File: src/rtl/edge_interval_meter.sv
// edge_interval_meter: measures the clk-cycle spacing between consecutive
// single-cycle edge pulses and queues each accepted interval in a small
// first-word-fall-through FIFO with sticky overflow/timeout flags.
module edge_interval_meter #(
  parameter int CNT_W        = 16,
  parameter int ADDR_W       = 2,
  parameter int MIN_INTERVAL = 2
) (
  input  logic              clk,
  input  logic              reset,
  input  logic              in_pulse,
  input  logic              clear,
  output logic [CNT_W-1:0]  interval_data,
  output logic              interval_valid,
  input  logic              interval_ready,
  output logic [ADDR_W:0]   level,
  output logic              busy,
  output logic              overflow,
  output logic              timeout
);

  localparam int                DEPTH    = 2 ** ADDR_W;
  localparam logic [CNT_W-1:0]  CNT_MAX  = '1;
  localparam logic [CNT_W-1:0]  CNT_ONE  = CNT_W'(1);
  localparam logic [CNT_W-1:0]  MIN_K    = CNT_W'(MIN_INTERVAL);
  localparam logic [ADDR_W:0]   FULL_LVL = (ADDR_W+1)'(DEPTH);

  typedef enum logic {IDLE, RUN} state_t;

  state_t              state_q, state_d;
  logic [CNT_W-1:0]    cnt_q, cnt_d;
  logic [CNT_W-1:0]    mem_q [DEPTH];
  logic [CNT_W-1:0]    mem_d [DEPTH];
  logic [ADDR_W-1:0]   wr_q, wr_d;
  logic [ADDR_W-1:0]   rd_q, rd_d;
  logic [ADDR_W:0]     level_q, level_d;
  logic                overflow_q, overflow_d;
  logic                timeout_q, timeout_d;

  logic                push_req;
  logic                timeout_set;
  logic                pop;
  logic                full;
  logic                do_push;
  logic                drop;

  // Measurement FSM: counts cycles between pulses, requests a push on each
  // qualifying interval, and gives up (timeout) when the counter saturates.
  always_comb begin
    state_d     = state_q;
    cnt_d       = cnt_q;
    push_req    = 1'b0;
    timeout_set = 1'b0;
    if (clear) begin
      state_d = IDLE;
      cnt_d   = '0;
    end else begin
      unique case (state_q)
        IDLE: begin
          if (in_pulse) begin
            state_d = RUN;
            cnt_d   = CNT_ONE;
          end
        end
        RUN: begin
          if (in_pulse) begin
            // A rejected short interval still restarts the measurement here.
            push_req = (cnt_q >= MIN_K);
            cnt_d    = CNT_ONE;
          end else if (cnt_q == CNT_MAX) begin
            timeout_set = 1'b1;
            state_d     = IDLE;
            cnt_d       = '0;
          end else begin
            cnt_d = cnt_q + CNT_ONE;
          end
        end
        default: begin
          state_d = IDLE;
          cnt_d   = '0;
        end
      endcase
    end
  end

  // FIFO bookkeeping: push/pop arbitration, occupancy and sticky flags.
  always_comb begin
    pop        = interval_valid && interval_ready && !clear;
    full       = (level_q == FULL_LVL);
    do_push    = push_req && (!full || pop);
    drop       = push_req && full && !pop;
    mem_d      = mem_q;
    wr_d       = wr_q;
    rd_d       = rd_q;
    level_d    = level_q;
    overflow_d = overflow_q;
    timeout_d  = timeout_q;
    if (clear) begin
      wr_d       = '0;
      rd_d       = '0;
      level_d    = '0;
      overflow_d = 1'b0;
      timeout_d  = 1'b0;
    end else begin
      if (do_push) begin
        mem_d[wr_q] = cnt_q;
        wr_d        = wr_q + 1'b1;
      end
      if (pop) begin
        rd_d = rd_q + 1'b1;
      end
      level_d    = level_q + (ADDR_W+1)'(do_push) - (ADDR_W+1)'(pop);
      overflow_d = overflow_q | drop;
      timeout_d  = timeout_q | timeout_set;
    end
  end

  // State, counter, FIFO storage and flag registers; reset aborts everything.
  always_ff @(posedge clk or negedge reset) begin
    if (!reset) begin
      state_q    <= IDLE;
      cnt_q      <= '0;
      wr_q       <= '0;
      rd_q       <= '0;
      level_q    <= '0;
      overflow_q <= 1'b0;
      timeout_q  <= 1'b0;
      for (int i = 0; i < DEPTH; i++) mem_q[i] <= '0;
    end else begin
      state_q    <= state_d;
      cnt_q      <= cnt_d;
      wr_q       <= wr_d;
      rd_q       <= rd_d;
      level_q    <= level_d;
      overflow_q <= overflow_d;
      timeout_q  <= timeout_d;
      for (int i = 0; i < DEPTH; i++) mem_q[i] <= mem_d[i];
    end
  end

  assign interval_valid = (level_q != '0);
  assign interval_data  = interval_valid ? mem_q[rd_q] : '0;
  assign level          = level_q;
  assign busy           = (state_q == RUN);
  assign overflow       = overflow_q;
  assign timeout        = timeout_q;

endmodule

File: config.mk
export PLATFORM = asap7
export DESIGN_NAME = edge_interval_meter
export DESIGN_NICKNAME = d
export VERILOG_FILES = /design/src/rtl/edge_interval_meter.sv
export SDC_FILE = /design/constraint.sdc
export NUM_CORES = 1
export LEC_CHECK = 0
export BUFFER_PORTS_ARGS = -buffer_cell BUFx2_ASAP7_75t_R
export CAP_MARGIN = 20
export CORE_ASPECT_RATIO = 1.5
export CORE_MARGIN = 1
export CORE_UTILIZATION = 65
export CORNER = TC
export DETAILED_ROUTE_END_ITERATION = 10
export PLACE_DENSITY = 0.85
export SLEW_MARGIN = 20
export SYNTH_ARGS = -nofsm -noshare
export SYNTH_HDL_FRONTEND = slang
export SYNTH_SLANG_ARGS = --single-unit
File: constraint.sdc
# times in ps, capacitances in fF
create_clock -name clk -period 1200 [get_ports clk]
set_input_delay 60 -clock clk [delete_from_list [all_inputs] [get_ports clk]]
set_output_delay 60 -clock clk [all_outputs]
set_load 10 [all_outputs]
==> metrics.txt, run 1 <==
Synthesis Warnings 1; ys async rst share 100%; drt total wl 1.28 mm; syn_area_per_cell 0.147 sq um; outcome finished, final reports clean; min-delay worst type input pin to flip-flop; CP Launch Type flip-flop; pwr/cell area 3400 mW/mm^2; Worst R2R Start cnt_q[7]; number of distinct library cells after synthesis 27; RSZ-0062 raised after global routing no; CTS sink count 90; vias per cell between 7 and 8; Clock Path Buffers 2; Worst Skew 5.08 ps; CP Cell Sequence INVx1 -> OA211x2 -> OA21x2 -> BUFx2; Fin. Hold Viols 0; Total Routing Usage GR 10.4%; Critical Path End Type output pin; H-tree depth 3; residual DRC count 0; Ports 28; Max stage delay on crit path 111 ps; min-delay src clear; CTS tree built; CORE AREA 108 sq um; DIE AREA 157 sq um; main flop type after synthesis DFFASRHQNx1; fraction of layout instances using a drive strength above 1 22.2%; Die W 10.6 um; Final Max Tran Viols 0; clock tree root buffer cell BUFx4; routability cong. 0.531; dpl hpwl 870 um; Clock Latency Late Sink 66 ps; Pleak just over 60 nW; Layout Area Growth over Synthesis 10.8%; WP data required between 1000 and 1500 ps; Final period util between 30% and 40%; Tot Pwr 0.269 mW; Crit. Startpoint rd_q[0]; postcts setup bufs 0; Seq/Total Area, Yosys a little under half; max-cap check violation count 0; site row count 47; Clk pin slew, worst setup/hold paths 26 ps; Initial Util 66.4%; #FFs+latches synth 90; fin nets 581; TritonCTS buffer count 9; cell area after synthesis 71.4 sq um; f_max 2.18 GHz; setup tns final 0 ps; vias 4729; routed len/inst 1.90 um; Antenna Nets Post-Route 0; DR iter-0 viols 111; fillers 550; maximum number of pins on one net before global-route repair 74; Crit path arrival time 398 ps; crit path time final between 400 and 500 ps; first-pass GRT wire length 2.12 mm; most frequent cell after synthesis DFFASRHQNx1; CP max FO 18; Port Buf Inserts 27; Initial DRT Pass Iterations 4; Crit Path Category flip-flop to output pin; gr ovfl total 0; Least-Margin Pin Slew 219 ps; number of global-route vias before repair ~4.3k; Max-slew headroom roughly a third; most common library cells after synthesis DFFASRHQNx1, AND3x1, AOI21x1; largest cells by area after synthesis DFFASRHQNx1, AOI21x1, AND3x1; Synth Instances a little under 500; final-report setup violation count 0; worst vdd ir 0.000973 V; slowest stage cell, crit path DFFASRHQNx1; post-synth top area share 47.8%; height of the die 14.8 um; biggest area consumer among synthesized cells DFFASRHQNx1; ANT cells 0
registers in the layout (all words and copies together) (netlist names):
register	flops
mem_q	64
cnt_q	16
level	3
rd_q	2
wr_q	2
busy	1
overflow	1
timeout	1
worst max-delay path, delay by kind of cell (launching register included):
kind	cells	cell delay, ps
buffers and inverters	2	116
flip-flops	1	111
AO/OA/AOI/OAI	2	95
layout by cell type, fill, tap and decap left out, drive strengths merged:
master     count
AND2          13
AND3          79
AND4           4
AND5           1
AO21           4
AO211          2
AOI21         66
BUF           45
DFFASRHQN     90
FA             1
INV           45
NAND2         46
NAND3          1
NOR2           6
OA21          19
OA211         33
OAI21          8
OR2            5
OR3            7
OR4            5
OR5            1
TIEHI         90
XNOR2          4
XOR2           5
through the flow:
step | hold slack [ps] | area [sq um] | utilization (%) | setup slack (ps) | instances
2_1_floorplan | 38.8 | 75.3 | - | 749 | 576
3_3_place_gp | 57.7 | 76.6 | 71.2 | 703 | 655
3_5_place_dp | 58.0 | 76.6 | 71.2 | 690 | 655
4_1_cts | 10.1 | 78.5 | 73.0 | 703 | 672
5_1_grt | 7.88 | 79.1 | 73.5 | 727 | 674
6_report | 10.0 | 79.1 | 73.5 | 742 | 674
worst paths after layout:
kind                                     to  slack (ps)  depth (start not counted)
min in group asynchronous         mem_q[19]          13                          2
hold reg to reg                   mem_q[27]          57                          1
setup / recovery           interval_data[0]         742                          4
setup reg to reg                    wr_q[1]         777                          6
max in group asynchronous         mem_q[60]        1048                          3
hold / removal                      timeout          10                          2
metal layers:
metal  routed length, um  track usage, %  vias to the layer above
M6                     0               0                        0
M3                   712            22.4                      346
M7                     0               0                        -
M2                   397            23.0                     2617
M5                    25            2.51                        0
M1                     -               -                     1739
M4                   147            2.96                       27
power breakdown:
| part | switching (mW) | total (mW) | internal, mW |
|---|---|---|---|
| clock network | 0.0295 | 0.0546 | 0.0251 |
| registers | 0.00895 | 0.0898 | 0.0808 |
| logic | 0.0785 | 0.125 | 0.0462 |
| total | 0.117 | 0.269 | 0.152 |
cells by family after synthesis:
kind of cell / Yosys count / synth area share [%]
simple gates: 168 / 21.0
xor+xnor: 9 / 2.02
flops: 90 / 47.8
other cells: 1 / 0.0613
fa+ha+maj: 1 / 0.286
compound gates: 132 / 21.3
buf+inv: 86 / 7.54
cell type report:
type                       instances  area [sq um]  area share [%]
sequential                        90          34.1            43.1
tie                               90          3.94            4.98
clock buffer                      13          1.57            1.99
timing repair buffer              32          2.78            3.52
tap                               94          2.74            3.47
multi-input combinational        310          31.8            40.3
inverter                          42          1.84            2.32
clock inverter                     3         0.233           0.295
repair_timing:
item                                    4_1_cts  5_1_grt
endpoints found under the hold margin        24        0
resized for setup                             0        0
hold buffers                                  1        0
endpoints found under the setup margin        0        0
Power figures use the tool's default switching activity.
==> run 2: changes to the inputs <==
--- a/config.mk
+++ b/config.mk
@@ -9,10 +9,10 @@
 export CAP_MARGIN = 20
 export CORE_ASPECT_RATIO = 1.5
 export CORE_MARGIN = 1
-export CORE_UTILIZATION = 65
+export CORE_UTILIZATION = 61
 export CORNER = TC
 export DETAILED_ROUTE_END_ITERATION = 10
-export PLACE_DENSITY = 0.85
+export PLACE_DENSITY = 0.8
 export SLEW_MARGIN = 20
 export SYNTH_ARGS = -nofsm -noshare
 export SYNTH_HDL_FRONTEND = slang
==> constraint.sdc (replaced) <==
# times in ps, capacitances in fF
create_clock -name clk -period 470 [get_ports clk]
set_input_delay 23.5 -clock clk [delete_from_list [all_inputs] [get_ports clk]]
set_output_delay 23.5 -clock clk [all_outputs]
set_load 10 [all_outputs]
==> metrics.txt, run 2 (same netlist as run 1, synthesis figures left out) <==
outcome finished, final reports clean; first-pass GRT wire length 2.18 mm (+2.5%); residual DRC count 0 (unchanged); Final Max Tran Viols 0 (unchanged); Clock Path Buffers 2 (unchanged); Critical Path End Type flip-flop; max-cap check violation count 0 (unchanged); Initial DRT Pass Iterations 4 (unchanged); WP data required 526 ps (-614 ps); Crit Path Category flip-flop to flip-flop; Pleak 60.7 nW (-0.70%); Crit. Startpoint cnt_q[7]; DRT M2 WL 440 um (+11%); DR WL M4 132 um (-10%); family with the most delay on the worst path simple AND/OR/NAND/NOR gates; Total Routing Usage GR 10.1% (-0.38 points); drt total wl 1.30 mm (+1.5%); CORE AREA 114 sq um (+6.0%); most used cell, CP NAND2x1; postcts setup bufs 0 (unchanged); DR iter-0 viols 99 (-11%); dpl hpwl 913 um (+5.0%); Layout Area Growth over Synthesis 10.9%; pwr/cell area 8520 mW/mm^2 (+150%); routed len/inst 1.91 um (+0.14%); worst vdd ir 0.00262 V (+170%); CTS sink count 90 (unchanged); Fin. Hold Viols 0 (unchanged); Antenna Nets Post-Route 0 (unchanged); Clk pin slew, worst setup/hold paths 25 ps (about the same); R2R cell count 6 (unchanged); Clock Latency Late Sink 65 ps (about the same); sequential power share 33.4% (about the same); Port Buf Inserts 27 (unchanged); maximum number of pins on one net before global-route repair 63 (-15%); Max stage delay on crit path 91 ps (-20 ps); site row count 48 (+2.1%); combinational power share 48.0% (+1.7 points); H-tree depth 3 (unchanged); CP Cell Sequence AND4x1 -> NAND2x1 -> OA211x2 -> BUFx3 -> NAND2x1 -> AOI21x1; vias 4802 (+1.5%); clock power share 18.6% (-1.7 points); CP Buf/Inv Count 1 (-1); Net Switching 0.295 mW (+150%); CTS tree built; fin nets 590 (+1.5%); Largest Register mem_q; final-report setup violation count 0 (unchanged); height of the die 15.2 um (+2.8%); routability cong. 0.541 (+1.8%); fraction of layout instances using a drive strength above 1 23.2% (+0.93 points); Tot Pwr 0.675 mW (+150%); gr ovfl total 0 (unchanged); Max-slew headroom 36.8% (+5.4 points); internal power 0.380 mW (+150%); vias per cell 7.03 (+0.21%); Initial Util 62.6% (-3.8 points); number of global-route vias before repair 4438 (+2.9%); Final Util 69.4% (-4.1 points); Worst Skew 4.38 ps (-0.700 ps); M3 Wirelength 705 um (-0.98%); min-delay worst type input pin to async pin; DIE AREA 165 sq um (+5.5%); CP Launch Type flip-flop; most frequent cells in the layout DFFASRHQNx1, TIEHIx1, AND3x1; setup tns final 0 ps (unchanged); Sw Share 43.7% (+0.19 points); Final period util roughly 80%; f_max 2.61 GHz; Largest register FFs 64 (unchanged); Least-Margin Pin Slew 202 ps (-17.4 ps); crit path time final ~380 ps; RSZ-0062 raised after global routing no; Crit path arrival time 440 ps (+42 ps); slowest stage cell, crit path DFFASRHQNx1; Stages on worst setup path 6 (+2); Worst R2R Start cnt_q[7]; Ports 28 (unchanged); Die W 10.8 um (+2.6%); CP max FO 16 (-2); clock tree root buffer cell BUFx4; ANT cells 0 (unchanged); TritonCTS buffer count 9 (unchanged)
==> run 2: what timing repair did <==
action / in CTS / in global routing
hold endpoints to repair: 66 / 0
setup endpoints to repair: 0 / 0
hold buffers: 5 / 0
resized for setup: 0 / 0
==> run 2: path summary, 6_finish.rpt <==
kind                             end  slack, ps
min                        mem_q[19]          1
max in group asynchronous   cnt_q[1]        343
max reg2reg                mem_q[33]         87
max                        mem_q[33]         87
min reg2reg                mem_q[10]         57
min in group clk            cnt_q[0]          4
==> run 2: cell type report <==
class	instances	area (sq um)
clock buffers	12	1.37
clock inverters	2	0.146
fillers	578	34.9
inverters	42	1.84
multi-input cells	310	31.8
flip-flops and latches	90	34.1
well taps	96	2.80
tie cells	90	3.94
repair buffers	41	3.13
==> run 2: power by group through the flow <==
stage          Clock (mW)  Sequential [mW]  Combinational, mW
2_1_floorplan           0            0.228              0.274
3_3_place_gp            0            0.231              0.324
3_5_place_dp            0            0.232              0.325
4_1_cts             0.127            0.226              0.326
5_1_grt             0.133            0.227              0.335
6_report            0.126            0.226              0.324
==> run 2: metrics by stage <==
| stage | hold slack (ps) | setup WS [ps] | cell area, sq um | cells |
|---|---|---|---|---|
| floorplan | 2.34 | 19.1 | 75.3 | 576 |
| global placement | 47.4 | 98.8 | 77.3 | 664 |
| detailed placement | 47.0 | 93.2 | 77.3 | 664 |
| CTS | 1.35 | 89.2 | 79.2 | 683 |
| global route | 0.258 | 75.1 | 79.2 | 683 |
| finish | 1.20 | 86.6 | 79.2 | 683 |
==> run 2: metal layers <==
layer	vias to the layer above	global-route usage, %	share of wire (%)
M1	1755	-	-
M2	2700	22.3	34
M3	324	22.1	54
M4	23	2.03	10
M5	0	2.51	1.8
M6	0	0	0
M7	-	0	0
==> run 3: changes to the inputs <==
--- a/config.mk
+++ b/config.mk
@@ -5,14 +5,15 @@
 export SDC_FILE = /design/constraint.sdc
 export NUM_CORES = 1
 export LEC_CHECK = 0
+export ABC_AREA = 1
 export BUFFER_PORTS_ARGS = -buffer_cell BUFx2_ASAP7_75t_R
 export CAP_MARGIN = 20
 export CORE_ASPECT_RATIO = 1.5
 export CORE_MARGIN = 1
-export CORE_UTILIZATION = 61
+export CORE_UTILIZATION = 55
 export CORNER = TC
 export DETAILED_ROUTE_END_ITERATION = 10
-export PLACE_DENSITY = 0.8
+export PLACE_DENSITY = 0.77
 export SLEW_MARGIN = 20
 export SYNTH_ARGS = -nofsm -noshare
 export SYNTH_HDL_FRONTEND = slang
==> constraint.sdc (replaced) <==
# times in ps, capacitances in fF
create_clock -name clk -period 350 [get_ports clk]
set_input_delay 17.5 -clock clk [delete_from_list [all_inputs] [get_ports clk]]
set_output_delay 17.5 -clock clk [all_outputs]
set_load 10 [all_outputs]
==> metrics.txt, run 3 <==
area of the multi-input gates 32.4 sq um (+1.9%); ANT cells 0 (unchanged); post-synth top area share 48.3% (+0.52 points); WP data required 333 ps (-194 ps); final-report setup violation count 0 (unchanged); RSZ-0062 raised after global routing no; Clock Path Buffers 2 (unchanged); most common library cells after synthesis NAND2x1, DFFASRHQNx1, AO21x1; fraction of layout instances using a drive strength above 1 25.2% (+2.0 points); Final Max Tran Viols 0 (unchanged); CP Launch Type flip-flop; Pleak 63.9 nW (+5.3%); Largest register FFs 64 (unchanged); Synth Instances 491 (+0.82%); DR WL M4 114 um (-14%); postcts setup bufs 0 (unchanged); gr ovfl total 0 (unchanged); setup tns final 0 ps (unchanged); Crit. Startpoint rd_q[1]; Initial Util 55.9% (-6.7 points); Critical Path End Type output pin; Synthesis Warnings 1 (unchanged); biggest area consumer among synthesized cells DFFASRHQNx1; routed len/inst 1.80 um (-5.3%); GR M2 Demand/Resource 21.6% (-0.69 points); TritonCTS buffer count 9 (unchanged); pwr/cell area 12100 mW/mm^2 (+42%); Max-slew headroom 34.8% (-2.0 points); max-cap check violation count 0 (unchanged); M3 Wirelength 714 um (+1.3%); most frequent cells in the layout NAND2x1, DFFASRHQNx1, TIEHIx1; Total Routing Usage GR 9.51% (-0.55 points); cell area after synthesis 70.6 sq um (-1.1%); clock tree root buffer cell BUFx4; DRT M2 WL 450 um (+2.3%); global route hottest layer M2; height of the die 15.9 um (+4.1%); Setup WS post-layout 19.0 ps (-67.5 ps); first-pass GRT wire length 2.19 mm (+0.46%); GR Util M3 20.6% (-1.5 points); Fin. Hold Viols 0 (unchanged); Die W 11.3 um (+3.9%); #FFs+latches synth 90 (unchanged); Crit Path Category flip-flop to output pin; number of global-route vias before repair 4504 (+1.5%); H-tree depth 3 (unchanged); vias 4706 (-2.0%); Least-Margin Pin Slew 209 ps (+6.45 ps); pre-CTS setup slack 23.9 ps (-69.3 ps); CORE AREA 126 sq um (+11%); main flop type after synthesis DFFASRHQNx1; fin nets 626 (+6.1%); CTS tree built; Largest Register mem_q; most frequent cell after synthesis NAND2x1; dpl hpwl 909 um (-0.50%); Worst R2R Start cnt_q[1]; most common cell after layout, fill and taps aside NAND2x1; routability cong. 0.562 (+3.9%); ys async rst share 100% (unchanged); site row count 51 (+6.3%); Ports 28 (unchanged); Layout Area Growth over Synthesis 15.4%; min-delay worst type input pin to flip-flop; Seq/Total Area, Yosys 48.3% (+0.52 points); outcome finished, final reports clean; vias per cell 6.48 (-7.8%); DR iter-0 viols 123 (+24%); largest cells by area after synthesis DFFASRHQNx1, NAND2x1, OA21x2; Sequential Area 34.1 sq um (unchanged); fillers 671 (+16%); Port Buf Inserts 27 (unchanged); Initial DRT Pass Iterations 4 (unchanged); worst vdd ir 0.00433 V (+65%); drt total wl 1.31 mm (+0.61%); residual DRC count 0 (unchanged); Antenna Nets Post-Route 0 (unchanged); min-delay src clear; maximum number of pins on one net before global-route repair 48 (-24%); Clock Latency Late Sink 65 ps (about the same); CP max FO 18 (+2); syn_area_per_cell 0.144 sq um (-1.9%); CTS sink count 90 (unchanged); number of distinct library cells after synthesis 27 (unchanged); GRT M4 Usage 1.76% (-0.26 points); Worst Skew 4.44 ps (+0.0607 ps); f_max between 3 and 4 GHz; DIE AREA 179 sq um (+8.2%); crit path time final 331 ps; Final period util a little over nine tenths; Clk pin slew, worst setup/hold paths 26 ps (about the same); Crit path arrival time 313 ps (-126 ps)
run 3: cell types whose count changed after synthesis, moves of 19 or more:
cell,previous run,this run
NAND2x1,46,96
OA211x2,33,2
AND3x1,79,17
NOR2x1,6,25
AO21x1,4,74
OA21x2,19,68
BUFx2,33,14
AOI21x1,66,21
run 3: worst max-delay path: stages, from the launching register on:
cell and delay (ps):
DFFASRHQNx1 63, INVx1 58, AO21x1 39, AO21x1 25, AOI21x1 14, BUFx2 43
run 3: final timing paths:
check / endpoint / cells after the start / slack, ps
max: interval_data[10] / 5 / 19
min: rd_q[0] / 4 / 1
max reg2reg: mem_q[27] / 9 / 23
min reg2reg: timeout / 2 / 68
max in group asynchronous: mem_q[44] / 5 / 250
min in group asynchronous: mem_q[3] / 5 / 13
run 3: cells by family after synthesis:
logic type | share of synthesized area, %
AOI/OAI and AO/OA | 23.9
xor gates and xnor gates | 0.227
adders and majority gates | 0.289
buffers and inverters | 5.68
DFF | 48.3
other | 0.0619
and+or+nand+nor | 21.6
run 3: layout make-up:
cell class | count | share of cell area, %
clock buffer | 12 | 1.84
multi-input combinational | 336 | 39.8
clock inverter | 3 | 0.304
inverter | 38 | 2.09
sequential | 90 | 41.9
tie | 90 | 4.83
tap | 102 | 3.65
timing repair buffer | 55 | 5.58
run 3: per-stage QoR:
| stage | std cells | hold WS (ps) | power, mW | area [sq um] | utilization [%] |
|---|---|---|---|---|---|
| 6_report | 726 | 1.31 | 0.990 | 81.5 | 64.5 |
| 2_1_floorplan | 580 | -3.66 | 0.729 | 74.5 | - |
| 3_5_place_dp | 703 | 42.8 | 0.813 | 79.1 | 62.6 |
| 4_1_cts | 725 | 0.291 | 0.993 | 81.4 | 64.4 |
| 3_3_place_gp | 703 | 41.7 | 0.809 | 79.1 | 62.6 |
| 5_1_grt | 726 | 0.519 | 1.02 | 81.5 | 64.5 |
run 3: metal layers:
metal,up-vias,part of all wire (%)
M4,31,8.7
M3,271,55
M7,-,0
M5,2,2.4
M2,2621,34
M1,1781,-
M6,0,0
run 3: what timing repair did:
action                    in CTS  in global routing
hold buffers                   7                  1
hold endpoints to repair      48                  8
resized for setup              0                  0
run 3: power by group:
group	switching [mW]	internal (mW)	leakage, nW
logic	0.313	0.163	44.9
clock network	0.102	0.0836	2.21
registers	0.0285	0.300	16.8
